$ cat config.mk
export PLATFORM = asap7
export DESIGN_NAME = cpu_control
export DESIGN_NICKNAME = d
export VERILOG_FILES = /design/src/rtl/cpu_pkg.sv /design/src/rtl/cpu_control.sv
export SDC_FILE = /design/constraint.sdc
export NUM_CORES = 1
export LEC_CHECK = 0
export ABC_CLOCK_PERIOD_IN_PS = 260
export BUFFER_PORTS_ARGS = -buffer_cell BUFx2_ASAP7_75t_R
export CORE_ASPECT_RATIO = 1.1
export CORE_UTILIZATION = 55
export CORNER = BC
export CTS_BUF_LIST = BUFx4_ASAP7_75t_R
export DETAILED_ROUTE_END_ITERATION = 12
export GPL_ROUTABILITY_DRIVEN = 0
export PLACE_DENSITY_LB_ADDON = 0.15
export SLEW_MARGIN = 20
export SYNTH_ARGS = -nofsm -noshare
export SYNTH_HDL_FRONTEND = slang
export SYNTH_SLANG_ARGS = --single-unit
$ cat constraint.sdc
# times in ps, capacitances in fF
create_clock -name clk -period 260 [get_ports clk]
set_input_delay 13 -clock clk [delete_from_list [all_inputs] [get_ports clk]]
set_output_delay 13 -clock clk [all_outputs]
set_load 0.5 [all_outputs]
$ cat src/rtl/cpu_pkg.sv
// Shared encodings for the accumulator CPU control path: opcode field values
// and the control FSM state set.
package cpu_pkg;

   typedef enum logic [2:0] {
      OP_HLT = 3'b000,
      OP_SKZ = 3'b001,
      OP_ADD = 3'b010,
      OP_AND = 3'b011,
      OP_XOR = 3'b100,
      OP_LDA = 3'b101,
      OP_STO = 3'b110,
      OP_JMP = 3'b111
   } opcode_e;

   typedef enum logic [2:0] {
      ST_FETCH  = 3'd0,
      ST_DECODE = 3'd1,
      ST_EXEC   = 3'd2,
      ST_WB     = 3'd3,
      ST_HALT   = 3'd4
   } state_e;

   localparam state_e RESET_STATE = ST_FETCH;

endpackage

$ cat src/rtl/cpu_control.sv
// Control FSM for the accumulator CPU: sequences fetch/decode/execute/writeback,
// drives datapath strobes as a combinational decode, and counts retired instructions.
module cpu_control
   import cpu_pkg::*;
#(
   parameter int CNT_W = 16
) (
   input  logic             clk,
   input  logic             rst,
   input  logic [2:0]       opcode,
   input  logic             acc_zero,
   input  logic             mem_ready,
   input  logic             run,
   output logic             sel_pc,
   output logic             mem_rd,
   output logic             mem_wr,
   output logic             ir_load,
   output logic             acc_load,
   output logic             pc_inc,
   output logic             pc_load,
   output logic             halted,
   output logic [CNT_W-1:0] retired
);

   state_e  state;
   state_e  state_nx;
   opcode_e op;
   logic    retire;

   assign op = opcode_e'(opcode);

   always_ff @(posedge clk) begin
      if (rst) begin
         state   <= RESET_STATE;
         retired <= '0;
      end else begin
         state <= state_nx;
         if (retire) begin
            retired <= retired + CNT_W'(1);
         end
      end
   end

   // sel_pc idles at PC; only operand accesses steer it to the IR address field
   always_comb begin
      state_nx = state;
      retire   = 1'b0;
      sel_pc   = 1'b1;
      mem_rd   = 1'b0;
      mem_wr   = 1'b0;
      ir_load  = 1'b0;
      acc_load = 1'b0;
      pc_inc   = 1'b0;
      pc_load  = 1'b0;
      halted   = 1'b0;

      case (state)
         ST_FETCH: begin
            mem_rd = 1'b1;
            if (mem_ready) begin
               state_nx = ST_DECODE;
            end
         end

         ST_DECODE: begin
            ir_load  = 1'b1;
            pc_inc   = 1'b1;
            state_nx = ST_EXEC;
         end

         ST_EXEC: begin
            case (op)
               OP_HLT: begin
                  state_nx = ST_HALT;
                  retire   = 1'b1;
               end
               OP_SKZ: begin
                  pc_inc   = acc_zero;
                  state_nx = ST_FETCH;
                  retire   = 1'b1;
               end
               OP_JMP: begin
                  pc_load  = 1'b1;
                  state_nx = ST_FETCH;
                  retire   = 1'b1;
               end
               OP_STO: begin
                  sel_pc = 1'b0;
                  mem_wr = 1'b1;
                  if (mem_ready) begin
                     state_nx = ST_FETCH;
                     retire   = 1'b1;
                  end
               end
               default: begin
                  // ADD, AND, XOR, LDA: operand read, result captured in WB
                  sel_pc = 1'b0;
                  mem_rd = 1'b1;
                  if (mem_ready) begin
                     state_nx = ST_WB;
                  end
               end
            endcase
         end

         ST_WB: begin
            sel_pc   = 1'b0;
            mem_rd   = 1'b1;
            acc_load = 1'b1;
            state_nx = ST_FETCH;
            retire   = 1'b1;
         end

         ST_HALT: begin
            halted = 1'b1;
            if (run) begin
               state_nx = ST_FETCH;
            end
         end

         default: begin
            state_nx = ST_FETCH;
         end
      endcase
   end

endmodule
==> impl_metrics.prom, run 1 <==
# TYPE chip_impl_metric gauge
chip_impl_metric{name="m4_length",unit="um"} 24
chip_impl_metric{name="tightest_pin_transition",unit="ps"} 75.28
chip_impl_info{name="combinational_family_with_the_most_area_after_synthesis",value="simple AND/OR/NAND/NOR gates"} 1
chip_impl_metric{name="synth_cell_types",unit=""} 28
chip_impl_metric{name="final.min_clock_period",unit="ps"} 208.7
chip_impl_info{name="tritoncts",value="done"} 1
chip_impl_metric{name="fmaxAchievable",unit="GHz"} 4.791
chip_impl_metric{name="finalWirelength",unit="um"} 292
chip_impl_metric{name="placed_cell_area",unit="um^2"} 19.84
chip_impl_metric{name="drt_pass1_iterations",unit=""} 3
chip_impl_metric{name="synth_xor_xnor_area_share",unit="%"} 2.850
chip_impl_info{name="status",value="completed"} 1
chip_impl_info{name="end_kind",value="flip-flop"} 1
chip_impl_info{name="busiest_layer",value="M2"} 1
chip_impl_metric{name="final_nets",unit=""} 184
chip_impl_metric{name="timing.final.setup_violations",unit=""} 0
chip_impl_metric{name="globalRouteTotalUtil",unit="%"} 6.557
chip_impl_info{name="cts_root_buffer",value="BUFx4_ASAP7_75t_R"} 1
chip_impl_metric{name="count_of_antenna_violating_nets_left_after_detailed_routing",unit=""} 0
chip_impl_metric{name="synthAdderAreaFrac",unit="%"} 0
chip_impl_metric{name="worst_setup_hold_path_clk_slew",unit="ps"} 17
chip_impl_metric{name="grt_remaining_overflow",unit=""} 0
chip_impl_metric{name="routed_via_density",unit=""} 5.991
chip_impl_metric{name="required",unit="ps"} 292
chip_impl_metric{name="vias",unit=""} 1300
chip_impl_metric{name="async_reset_ff_share",unit="%"} 0
chip_impl_metric{name="synth_top_cell_area_share",unit="%"} 32.82
chip_impl_metric{name="syn-num-nets",unit=""} 154
chip_impl_metric{name="clk-insertion-delay-late",unit="ps"} 39
chip_impl_metric{name="synthesis.instances",unit=""} 146
chip_impl_metric{name="use_m4",unit="%"} 2.859
chip_impl_metric{name="critical_path_arrival",unit="ps"} 240
chip_impl_metric{name="cts_inserted_buffers",unit=""} 3
chip_impl_metric{name="via_count_of_the_first_global_routing_pass",unit=""} 1265
chip_impl_metric{name="powerDensity",unit="mW/mm^2"} 11240
chip_impl_metric{name="grt_first_pass_wirelength",unit="um"} 490
chip_impl_metric{name="die_w",unit="um"} 7.282
chip_impl_metric{name="regArea",unit="um^2"} 5.540
chip_impl_metric{name="report.final.hold_viol_count",unit=""} 0
chip_impl_metric{name="timing.final.max_slew_violations",unit=""} 0
chip_impl_metric{name="cts_max_level",unit=""} 1
chip_impl_metric{name="slew_headroom",unit="%"} 76.47
chip_impl_metric{name="syn2layout_area_growth",unit="%"} 20.55
chip_impl_metric{name="post_synth_and_or_nand_nor_area_fraction",unit="%"} 30.57
chip_impl_metric{name="max_cap_viols",unit=""} 0
chip_impl_metric{name="path_max_fanout",unit=""} 6
chip_impl_metric{name="place_worst_setup_slack",unit="ps"} 46.88
chip_impl_metric{name="final.setup.worst_slack",unit="ps"} 51.27
chip_impl_metric{name="clkSinkCount",unit=""} 19
chip_impl_metric{name="global_route.usage.m2",unit="%"} 13.99
chip_impl_metric{name="ys_warn_count",unit=""} 1
chip_impl_metric{name="fp.dieH",unit="um"} 7.810
chip_impl_metric{name="num_antenna_cells",unit=""} 0
chip_impl_metric{name="multi_input_comb_area",unit="um^2"} 9.448
chip_impl_metric{name="synth_seq_area_share",unit="%"} 32.82
chip_impl_metric{name="postCtsSetupBuffers",unit=""} 0
chip_impl_info{name="critical_path.startpoint_type",value="flip-flop"} 1
chip_impl_info{name="ys_dominant_reg_cell",value="DFFHQNx1_ASAP7_75t_R"} 1
chip_impl_metric{name="drive_above_1_share",unit="%"} 38.86
chip_impl_metric{name="timing.final.crit_share",unit="%"} 80.28
chip_impl_metric{name="power_leakage",unit="nW"} 12.74
chip_impl_metric{name="final_util",unit="%"} 68.53
chip_impl_metric{name="groute.layer.m3.usage",unit="%"} 12.72
chip_impl_metric{name="core_area",unit="um^2"} 29.70
chip_impl_info{name="synth.largest_area_cell",value="DFFHQNx1_ASAP7_75t_R"} 1
chip_impl_metric{name="routed-wl-m3",unit="um"} 140
chip_impl_metric{name="pin_count_of_the_biggest_net_entering_global_routing",unit=""} 19
chip_impl_metric{name="synth_compound_area_share",unit="%"} 22.54
chip_impl_info{name="post_synth_main_area_contributors",value="DFFHQNx1_ASAP7_75t_R 33%, OAI21x1_ASAP7_75t_R 9.0%, INVx1_ASAP7_75t_R 7.3%, AND3x1_ASAP7_75t_R 6.2%, OR3x1_ASAP7_75t_R 5.2%"} 1
chip_impl_metric{name="synth_area",unit="um^2"} 16.88
chip_impl_info{name="unrepaired_setup_endpoints_after_global_routing",value="no"} 1
chip_impl_info{name="leading_cell_types_by_count_after_synthesis",value="28 x INVx1_ASAP7_75t_R, 19 x DFFHQNx1_ASAP7_75t_R, 13 x OAI21x1_ASAP7_75t_R"} 1
chip_impl_metric{name="postSynthRegisterBits",unit=""} 19
chip_impl_metric{name="port_buffers",unit=""} 31
chip_impl_metric{name="dp_hpwl",unit="um"} 237.8
chip_impl_metric{name="final_area",unit="um^2"} 20.35
chip_impl_metric{name="drc",unit=""} 0
chip_impl_metric{name="setup_total_negative_slack",unit="ps"} 0
chip_impl_metric{name="pin_count",unit=""} 32
chip_impl_metric{name="cts.path.max_buffers",unit=""} 2
chip_impl_metric{name="post_synth.cell_area_avg",unit="um^2"} 0.1156
chip_impl_metric{name="fillCellCount",unit=""} 176
chip_impl_info{name="synth.most_common_cell",value="INVx1_ASAP7_75t_R"} 1
chip_impl_metric{name="floorplan_die_area",unit="um^2"} 56.87
chip_impl_info{name="path_class",value="flip-flop to flip-flop"} 1
chip_impl_metric{name="peak_ir_drop_on_the_vdd_network",unit="uV"} 5284
chip_impl_metric{name="wirelength_m2",unit="um"} 109
chip_impl_metric{name="drt-wirelength-per-cell",unit="um"} 1.346
chip_impl_metric{name="initial_core_utilization",unit="%"} 56.85
chip_impl_metric{name="dr.first_iter.drc_count",unit=""} 20
chip_impl_metric{name="finalClockSkew",unit="ps"} 1.943
chip_impl_info{name="holdCritPathClass",value="input pin to flip-flop"} 1
chip_impl_metric{name="floorplan.rows",unit=""} 21
[registers in the layout (all words and copies together), names as in the netlist]
name	count
retired	16
state	3
[routing by layer]
metal	part of all wire (%)	up-vias
M7	0	-
M2	37	672
M6	0	0
M3	48	54
M1	-	549
M5	5.8	0
M4	8.2	25
[power breakdown]
part | internal (mW) | switching [mW]
clock network | 0.0290 | 0.0362
logic | 0.0226 | 0.0241
registers | 0.113 | 0.00351
[through the flow]
stage               hold slack (ps)  power [mW]  instances
detailed placement            28.14      0.1671        211
finish                        5.641      0.2289        217
global route                  6.465      0.2346        217
global placement              27.81      0.1667        211
CTS                           5.794      0.2296        217
floorplan                     26.15      0.1579        146
[cells in the final DEF (no fill, tap or decap), types with 2 or more instances in the layout]
cell type              n
INVx1_ASAP7_75t_R     28
OAI21x1_ASAP7_75t_R   13
BUFx4_ASAP7_75t_R      3
OR5x1_ASAP7_75t_R      2
AND4x1_ASAP7_75t_R     2
DFFHQNx1_ASAP7_75t_R  19
OA21x2_ASAP7_75t_R     3
NOR2x1_ASAP7_75t_R     5
OR3x1_ASAP7_75t_R     10
OR4x1_ASAP7_75t_R      4
OR2x2_ASAP7_75t_R      8
XNOR2x2_ASAP7_75t_R    2
BUFx2_ASAP7_75t_R     33
OA211x2_ASAP7_75t_R    6
NAND2x1_ASAP7_75t_R    4
AND3x1_ASAP7_75t_R    12
AOI21x1_ASAP7_75t_R    4
AND2x2_ASAP7_75t_R     5
[critical path: stages, from the launching register on]
cell and delay, ps:
DFFHQNx1_ASAP7_75t_R 47, OR4x2_ASAP7_75t_R 40, OR5x1_ASAP7_75t_R 47, OR4x1_ASAP7_75t_R 34
OR3x1_ASAP7_75t_R 24, AOI21x1_ASAP7_75t_R 9
[cell families (layout without fill, tap and decap cells)]
logic type                count (synthesis)  after routing
AOI/OAI and AO/OA                        31             31
xor gates and xnor gates                  3              3
DFF                                      19             19
and+or+nand+nor                          56             56
buffers and inverters                    37             66
[repair_timing]
| action | 4_1_cts | 5_1_grt |
|---|---|---|
| hold buffers | 2 | 0 |
| hold endpoints to repair | 4 | 0 |
| resized for setup | 0 | 0 |
[path summary, 6_finish.rpt]
check,startpoint,endpoint,slack [ps],cells past startpoint
worst min register to register,retired[15]$_SDFFE_PP0P_,retired[15]$_SDFFE_PP0P_,49,2
worst max-delay path,retired[1]$_SDFFE_PP0P_,retired[12]$_SDFFE_PP0P_,51,5
worst min-delay path,rst,retired[9]$_SDFFE_PP0P_,6,4
worst max register to register,retired[1]$_SDFFE_PP0P_,retired[12]$_SDFFE_PP0P_,51,5
[final cells by class]
| class | count | area share (%) |
|---|---|---|
| tap | 42 | 6.017 |
| clock inverter | 1 | 0.2865 |
| timing repair buffer | 34 | 12.54 |
| multi-input combinational | 90 | 46.42 |
| inverter | 28 | 6.017 |
| sequential | 19 | 27.22 |
| clock buffer | 3 | 1.504 |
Note: power is estimated with default switching activity, not from simulation.
==> inputs of run 2 (changes only) <==
Settings changed: ABC_CLOCK_PERIOD_IN_PS 260 to 180, CORE_UTILIZATION 55 to 50.
Clock period 260 ps to 180 ps, I/O delays scaled along.
==> impl_metrics.prom, run 2 (synthesis results as in run 1) <==
# TYPE chip_impl_metric gauge
chip_impl_info{name="status",value="finished, violations left"} 1
chip_impl_info{name="failed_checks",value="setup timing"} 1
chip_impl_metric{name="cts_inserted_buffers",unit=""} 3
chip_impl_metric{name="cts.path.max_buffers",unit=""} 2
chip_impl_info{name="end_kind",value="flip-flop"} 1
chip_impl_metric{name="setup_total_negative_slack",unit="ps"} -14.43
chip_impl_metric{name="dr.first_iter.drc_count",unit=""} 26
chip_impl_metric{name="via_count_of_the_first_global_routing_pass",unit=""} 1396
chip_impl_metric{name="syn2layout_area_growth",unit="%"} 39.55
chip_impl_metric{name="reg2reg_depth",unit=""} 5
chip_impl_metric{name="clk-insertion-delay-late",unit="ps"} 39
chip_impl_metric{name="globalRouteTotalUtil",unit="%"} 6.859
chip_impl_metric{name="path_max_fanout",unit=""} 6
chip_impl_metric{name="dp_hpwl",unit="um"} 258.8
chip_impl_metric{name="final_nets",unit=""} 214
chip_impl_info{name="tritoncts",value="done"} 1
chip_impl_info{name="cts_root_buffer",value="BUFx4_ASAP7_75t_R"} 1
chip_impl_info{name="layout.cells.most_common_list",value="34 x BUFx2_ASAP7_75t_R, 26 x INVx1_ASAP7_75t_R, 25 x BUFx3_ASAP7_75t_R"} 1
chip_impl_metric{name="final_util",unit="%"} 72.01
chip_impl_info{name="critical_path.startpoint_type",value="flip-flop"} 1
chip_impl_metric{name="pin_count_of_the_biggest_net_entering_global_routing",unit=""} 19
chip_impl_metric{name="fp.dieH",unit="um"} 8.094
chip_impl_metric{name="place.detailed.instances",unit=""} 228
chip_impl_metric{name="final_area",unit="um^2"} 23.56
chip_impl_info{name="hp-start",value="rst"} 1
chip_impl_metric{name="timing.final.crit_share",unit="%"} 103.9
chip_impl_metric{name="count_of_antenna_violating_nets_left_after_detailed_routing",unit=""} 0
chip_impl_metric{name="floorplan.rows",unit=""} 22
chip_impl_metric{name="final.min_clock_period",unit="ps"} 186.9
chip_impl_metric{name="die_w",unit="um"} 7.540
chip_impl_metric{name="finalClockSkew",unit="ps"} 1.897
chip_impl_info{name="min_delay_worst_endpoint",value="retired[5]$_SDFFE_PP0P_"} 1
chip_impl_metric{name="wirelength_m2",unit="um"} 122
chip_impl_metric{name="routed_via_density",unit=""} 5.904
chip_impl_info{name="holdCritPathClass",value="input pin to flip-flop"} 1
chip_impl_info{name="reg.largest.list",value="retired (16), state (3)"} 1
chip_impl_info{name="top_routing_layer_in_use",value="M5"} 1
chip_impl_metric{name="required",unit="ps"} 212
chip_impl_info{name="mostFrequentLayoutCell",value="BUFx2_ASAP7_75t_R"} 1
chip_impl_metric{name="hold_depth",unit=""} 4
chip_impl_metric{name="critical_path_arrival",unit="ps"} 219
chip_impl_metric{name="drc",unit=""} 0
chip_impl_metric{name="fmaxAchievable",unit="GHz"} 5.349
chip_impl_metric{name="slew_headroom",unit="%"} 76.83
chip_impl_info{name="path_class",value="flip-flop to flip-flop"} 1
chip_impl_metric{name="peak_ir_drop_on_the_vdd_network",unit="uV"} 9125
chip_impl_metric{name="routed-wl-m3",unit="um"} 184
chip_impl_metric{name="grt_remaining_overflow",unit=""} 0
chip_impl_metric{name="vias",unit=""} 1470
chip_impl_metric{name="clkSinkCount",unit=""} 19
chip_impl_metric{name="power_leakage",unit="nW"} 17.53
chip_impl_metric{name="drive_above_1_share",unit="%"} 51.22
chip_impl_metric{name="timing.final.setup_violations",unit=""} 4
chip_impl_metric{name="grt_first_pass_wirelength",unit="um"} 559
chip_impl_metric{name="drt_pass1_iterations",unit=""} 3
chip_impl_info{name="unrepaired_setup_endpoints_after_global_routing",value="yes"} 1
chip_impl_metric{name="powerDensity",unit="mW/mm^2"} 15540
chip_impl_metric{name="rrSetupSlack",unit="ps"} -7
chip_impl_metric{name="core_area",unit="um^2"} 32.72
chip_impl_metric{name="worst_setup_hold_path_clk_slew",unit="ps"} 16
chip_impl_metric{name="largest_register_ff_count",unit=""} 16
chip_impl_metric{name="report.final.hold_viol_count",unit=""} 0
chip_impl_metric{name="tightest_pin_transition",unit="ps"} 74.14
chip_impl_info{name="largest_register",value="retired"} 1
chip_impl_metric{name="cts_max_level",unit=""} 1
chip_impl_metric{name="initial_core_utilization",unit="%"} 51.60
chip_impl_metric{name="num_antenna_cells",unit=""} 0
chip_impl_metric{name="finalWirelength",unit="um"} 355
chip_impl_metric{name="drt-wirelength-per-cell",unit="um"} 1.426
chip_impl_metric{name="final.setup.worst_slack",unit="ps"} -6.939
chip_impl_metric{name="timing.final.max_slew_violations",unit=""} 0
chip_impl_metric{name="max_cap_viols",unit=""} 0
chip_impl_metric{name="placed_cell_area",unit="um^2"} 21.23
chip_impl_metric{name="pin_count",unit=""} 32
chip_impl_metric{name="floorplan_die_area",unit="um^2"} 61.03
chip_impl_metric{name="instances_no_fill",unit=""} 249
chip_impl_info{name="reg_to_reg_end",value="retired[15]$_SDFFE_PP0P_"} 1
chip_impl_info{name="launch_point_of_the_worst_reg_to_reg_path",value="retired[3]$_SDFFE_PP0P_"} 1
chip_impl_metric{name="m4_length",unit="um"} 35
chip_impl_metric{name="port_buffers",unit=""} 31
==> run 2: what timing repair did <==
action                     in CTS  in global routing
pin swaps                       3                  9
hold buffers                    2                  0
resized for setup               3                 10
setup endpoints to repair       8                 11
gates cloned                    0                  2
setup buffers                   7                  7
hold endpoints to repair        4                  0
==> run 2: worst max-delay path: stages, from the launching register on <==
cell and delay, ps:
DFFHQNx1_ASAP7_75t_R 39, OR4x2_ASAP7_75t_R 34, OR5x1_ASAP7_75t_R 39, OR4x1_ASAP7_75t_R 36
OAI21x1_ASAP7_75t_R 11, AND3x2_ASAP7_75t_R 20
==> run 2: metal layers <==
layer	up-vias	global-route usage, %
M6	0	0
M3	84	14.88
M7	-	0
M4	18	3.004
M1	609	-
M2	759	12.68
M5	0	2.644
==> run 2: worst max-delay path by stage <==
| stage | start | slack (ps) | endpoint |
|---|---|---|---|
| 2_1_floorplan | retired[0]$_SDFFE_PP0P_ | -19 | retired[15]$_SDFFE_PP0P_ |
| 3_3_place_gp | retired[3]$_SDFFE_PP0P_ | -16 | retired[15]$_SDFFE_PP0P_ |
| 3_5_place_dp | retired[3]$_SDFFE_PP0P_ | -20 | retired[15]$_SDFFE_PP0P_ |
| 4_1_cts | retired[3]$_SDFFE_PP0P_ | -11 | retired[15]$_SDFFE_PP0P_ |
| 5_1_grt | retired[1]$_SDFFE_PP0P_ | -10 | retired[15]$_SDFFE_PP0P_ |
| 6_report | retired[3]$_SDFFE_PP0P_ | -7 | retired[15]$_SDFFE_PP0P_ |
==> run 2: report_power, final <==
| part | switching, mW | total [mW] | leakage (nW) | internal (mW) |
|---|---|---|---|---|
| registers | 0.00264 | 0.167 | 3.17 | 0.164 |
| logic | 0.0440 | 0.0953 | 14.1 | 0.0513 |
| clock network | 0.0508 | 0.104 | 0.304 | 0.0532 |
| total | 0.0975 | 0.366 | 17.5 | 0.269 |
==> run 2: final cells by class <==
type / count / area (um^2)
Fill cell: 180 / 9.156
Timing Repair Buffer: 64 / 5.365
Clock buffer: 4 / 0.4082
Multi-Input combinational cell: 90 / 9.696
Inverter: 28 / 1.254
Tap cell: 44 / 1.283
Sequential cell: 19 / 5.555
==> run 2: metrics by stage <==
step | total power, mW | hold slack, ps | setup WS [ps]
finish | 0.3662 | 3.036 | -6.939
global route | 0.3750 | 3.378 | -10.43
CTS | 0.3531 | 2.723 | -11.25
detailed placement | 0.2497 | 24.73 | -19.54
global placement | 0.2488 | 24.03 | -16.12
floorplan | 0.2297 | 22.15 | -18.73
==> inputs of run 3 (changes only) <==
Settings changed: ABC_CLOCK_PERIOD_IN_PS 180 to default, CORE_ASPECT_RATIO 1.1 to 0.8, RECOVER_POWER from default to 25.
==> impl_metrics.prom, run 3 (synthesis results as in run 1) <==
# TYPE chip_impl_metric gauge
chip_impl_metric{name="critical_path_arrival",unit="ps"} 222
chip_impl_metric{name="final.min_clock_period",unit="ps"} 189.7
chip_impl_metric{name="pin_count",unit=""} 32
chip_impl_metric{name="globalRouteTotalUtil",unit="%"} 7.601
chip_impl_metric{name="rrSetupSlack",unit="ps"} -10
chip_impl_metric{name="core_area",unit="um^2"} 31.23
chip_impl_metric{name="drive_above_1_share",unit="%"} 50.50
chip_impl_metric{name="max_cap_viols",unit=""} 0
chip_impl_metric{name="tightest_pin_transition",unit="ps"} 75.31
chip_impl_metric{name="largest_register_ff_count",unit=""} 16
chip_impl_metric{name="cts_max_level",unit=""} 1
chip_impl_metric{name="regArea",unit="um^2"} 5.570
chip_impl_info{name="busiest_layer",value="M2"} 1
chip_impl_metric{name="clkSinkCount",unit=""} 19
chip_impl_metric{name="grt_remaining_overflow",unit=""} 0
chip_impl_metric{name="port_buffers",unit=""} 31
chip_impl_metric{name="slew_headroom",unit="%"} 76.47
chip_impl_metric{name="final_util",unit="%"} 74.04
chip_impl_metric{name="fmaxAchievable",unit="GHz"} 5.272
chip_impl_info{name="mostFrequentLayoutCell",value="BUFx2_ASAP7_75t_R"} 1
chip_impl_metric{name="final_area",unit="um^2"} 23.12
chip_impl_metric{name="timing.final.max_slew_violations",unit=""} 0
chip_impl_metric{name="placed_cell_area",unit="um^2"} 21.20
chip_impl_metric{name="finalWirelength",unit="um"} 350
chip_impl_info{name="reg_to_reg_end",value="retired[15]$_SDFFE_PP0P_"} 1
chip_impl_info{name="cts_root_buffer",value="BUFx4_ASAP7_75t_R"} 1
chip_impl_metric{name="global_route.usage.m2",unit="%"} 16.25
chip_impl_info{name="critical_path.endpoint",value="retired[15]$_SDFFE_PP0P_"} 1
chip_impl_info{name="status",value="finished, violations left"} 1
chip_impl_metric{name="drt-wirelength-per-cell",unit="um"} 1.471
chip_impl_metric{name="timing.final.crit_share",unit="%"} 105.4
chip_impl_metric{name="drc",unit=""} 0
chip_impl_metric{name="dp_hpwl",unit="um"} 261.7
chip_impl_metric{name="worst_setup_hold_path_clk_slew",unit="ps"} 17
chip_impl_metric{name="hold_slack",unit="ps"} 1.358
chip_impl_info{name="reg.largest.list",value="retired (16), state (3)"} 1
chip_impl_metric{name="final.setup.worst_slack",unit="ps"} -9.674
chip_impl_metric{name="vias",unit=""} 1483
chip_impl_info{name="launch_point_of_the_worst_reg_to_reg_path",value="retired[1]$_SDFFE_PP0P_"} 1
chip_impl_metric{name="finalClockSkew",unit="ps"} 1.743
chip_impl_metric{name="fp.dieH",unit="um"} 7.197
chip_impl_info{name="path_class",value="flip-flop to flip-flop"} 1
chip_impl_metric{name="report.final.hold_viol_count",unit=""} 0
chip_impl_metric{name="power_leakage",unit="nW"} 17.07
chip_impl_metric{name="path_max_fanout",unit=""} 6
chip_impl_info{name="holdCritPathClass",value="input pin to flip-flop"} 1
chip_impl_metric{name="grt_first_pass_wirelength",unit="um"} 587
chip_impl_metric{name="groute.layer.m3.usage",unit="%"} 14.59
chip_impl_metric{name="cts.path.max_buffers",unit=""} 2
chip_impl_info{name="end_kind",value="flip-flop"} 1
chip_impl_metric{name="routed_via_density",unit=""} 6.231
chip_impl_metric{name="syn2layout_area_growth",unit="%"} 36.96
chip_impl_metric{name="clk-insertion-delay-late",unit="ps"} 39
chip_impl_info{name="failed_checks",value="setup timing"} 1
chip_impl_info{name="layout.cells.most_common_list",value="31 x BUFx2_ASAP7_75t_R, 27 x INVx1_ASAP7_75t_R, 27 x BUFx3_ASAP7_75t_R"} 1
chip_impl_metric{name="initial_core_utilization",unit="%"} 54.06
chip_impl_info{name="startpoint",value="retired[1]$_SDFFE_PP0P_"} 1
chip_impl_metric{name="via_count_of_the_first_global_routing_pass",unit=""} 1437
chip_impl_metric{name="fillCellCount",unit=""} 173
chip_impl_metric{name="peak_ir_drop_on_the_vdd_network",unit="uV"} 4218
chip_impl_info{name="largest_register",value="retired"} 1
chip_impl_metric{name="timing.final.setup_violations",unit=""} 5
chip_impl_metric{name="floorplan.rows",unit=""} 18
chip_impl_info{name="unrepaired_setup_endpoints_after_global_routing",value="yes"} 1
chip_impl_metric{name="multi_input_comb_area",unit="um^2"} 9.798
chip_impl_metric{name="count_of_antenna_violating_nets_left_after_detailed_routing",unit=""} 0
chip_impl_metric{name="place_worst_setup_slack",unit="ps"} -19.39
chip_impl_metric{name="pin_count_of_the_biggest_net_entering_global_routing",unit=""} 16
chip_impl_metric{name="final_nets",unit=""} 211
chip_impl_metric{name="required",unit="ps"} 212
chip_impl_metric{name="reg2reg_depth",unit=""} 5
chip_impl_info{name="critical_path.startpoint_type",value="flip-flop"} 1
chip_impl_metric{name="die_w",unit="um"} 8.496
chip_impl_metric{name="floorplan_die_area",unit="um^2"} 61.15
chip_impl_metric{name="powerDensity",unit="mW/mm^2"} 15890
chip_impl_metric{name="dr.first_iter.drc_count",unit=""} 19
chip_impl_metric{name="drt_pass1_iterations",unit=""} 2
chip_impl_metric{name="use_m4",unit="%"} 3.296
chip_impl_info{name="tritoncts",value="done"} 1
chip_impl_metric{name="cts_inserted_buffers",unit=""} 3
chip_impl_metric{name="num_antenna_cells",unit=""} 0
run 3: report_power, final:
group / internal (mW) / switching [mW] / total, mW
clock: 0.0532 / 0.0516 / 0.105
sequential: 0.165 / 0.00295 / 0.168
combinational: 0.0516 / 0.0433 / 0.0950
run 3: repair_timing:
item | in CTS | in global routing
hold buffers | 2 | 0
endpoints found under the setup margin | 11 | 13
gates resized for setup | 7 | 7
endpoints found under the hold margin | 4 | 0
setup buffers | 8 | 3
gates cloned | 0 | 0
pin swaps | 9 | 9
run 3: final cells by class:
class	count	share of cell area, %
Timing Repair Buffer	61	21.88
Clock buffer	4	1.765
Inverter	28	5.359
Multi-Input combinational cell	90	42.37
Sequential cell	19	24.09
Tap cell	36	4.540
run 3: how the worst min path moves through the flow:
stage | depth (start not counted) | start | end | slack, ps
after detailed placement | 2 | rst | retired[12]$_SDFFE_PP0P_ | 25
final | 4 | rst | retired[5]$_SDFFE_PP0P_ | 1
after floorplan | 2 | rst | retired[11]$_SDFFE_PP0P_ | 22
after global routing | 4 | rst | retired[5]$_SDFFE_PP0P_ | 2
after CTS | 4 | rst | retired[5]$_SDFFE_PP0P_ | 1
after global placement | 2 | rst | retired[12]$_SDFFE_PP0P_ | 24
run 3: metrics by stage:
step,TNS (ps),power [mW],instances
after floorplan,-78.94,0.2297,146
after global placement,-62.37,0.2489,223
after detailed placement,-81.28,0.2496,223
after CTS,-28.13,0.3626,237
after global routing,-55.25,0.3768,238
final,-25.02,0.3674,238
run 3: layer usage:
layer  up-vias  part of all wire, %  wire length [um]
M2         774                   38               132
M7           -                    0                 0
M1         603                    -                 -
M4          25                  8.9                31
M6           0                    0                 0
M3          81                   47               166
M5           0                  5.4                19
run 3: critical path: stages (launching register included):
cell	delay, ps
DFFHQNx1_ASAP7_75t_R	40
OR4x2_ASAP7_75t_R	34
OR5x1_ASAP7_75t_R	40
OR4x1_ASAP7_75t_R	36
OAI21x1_ASAP7_75t_R	11
AND3x2_ASAP7_75t_R	21
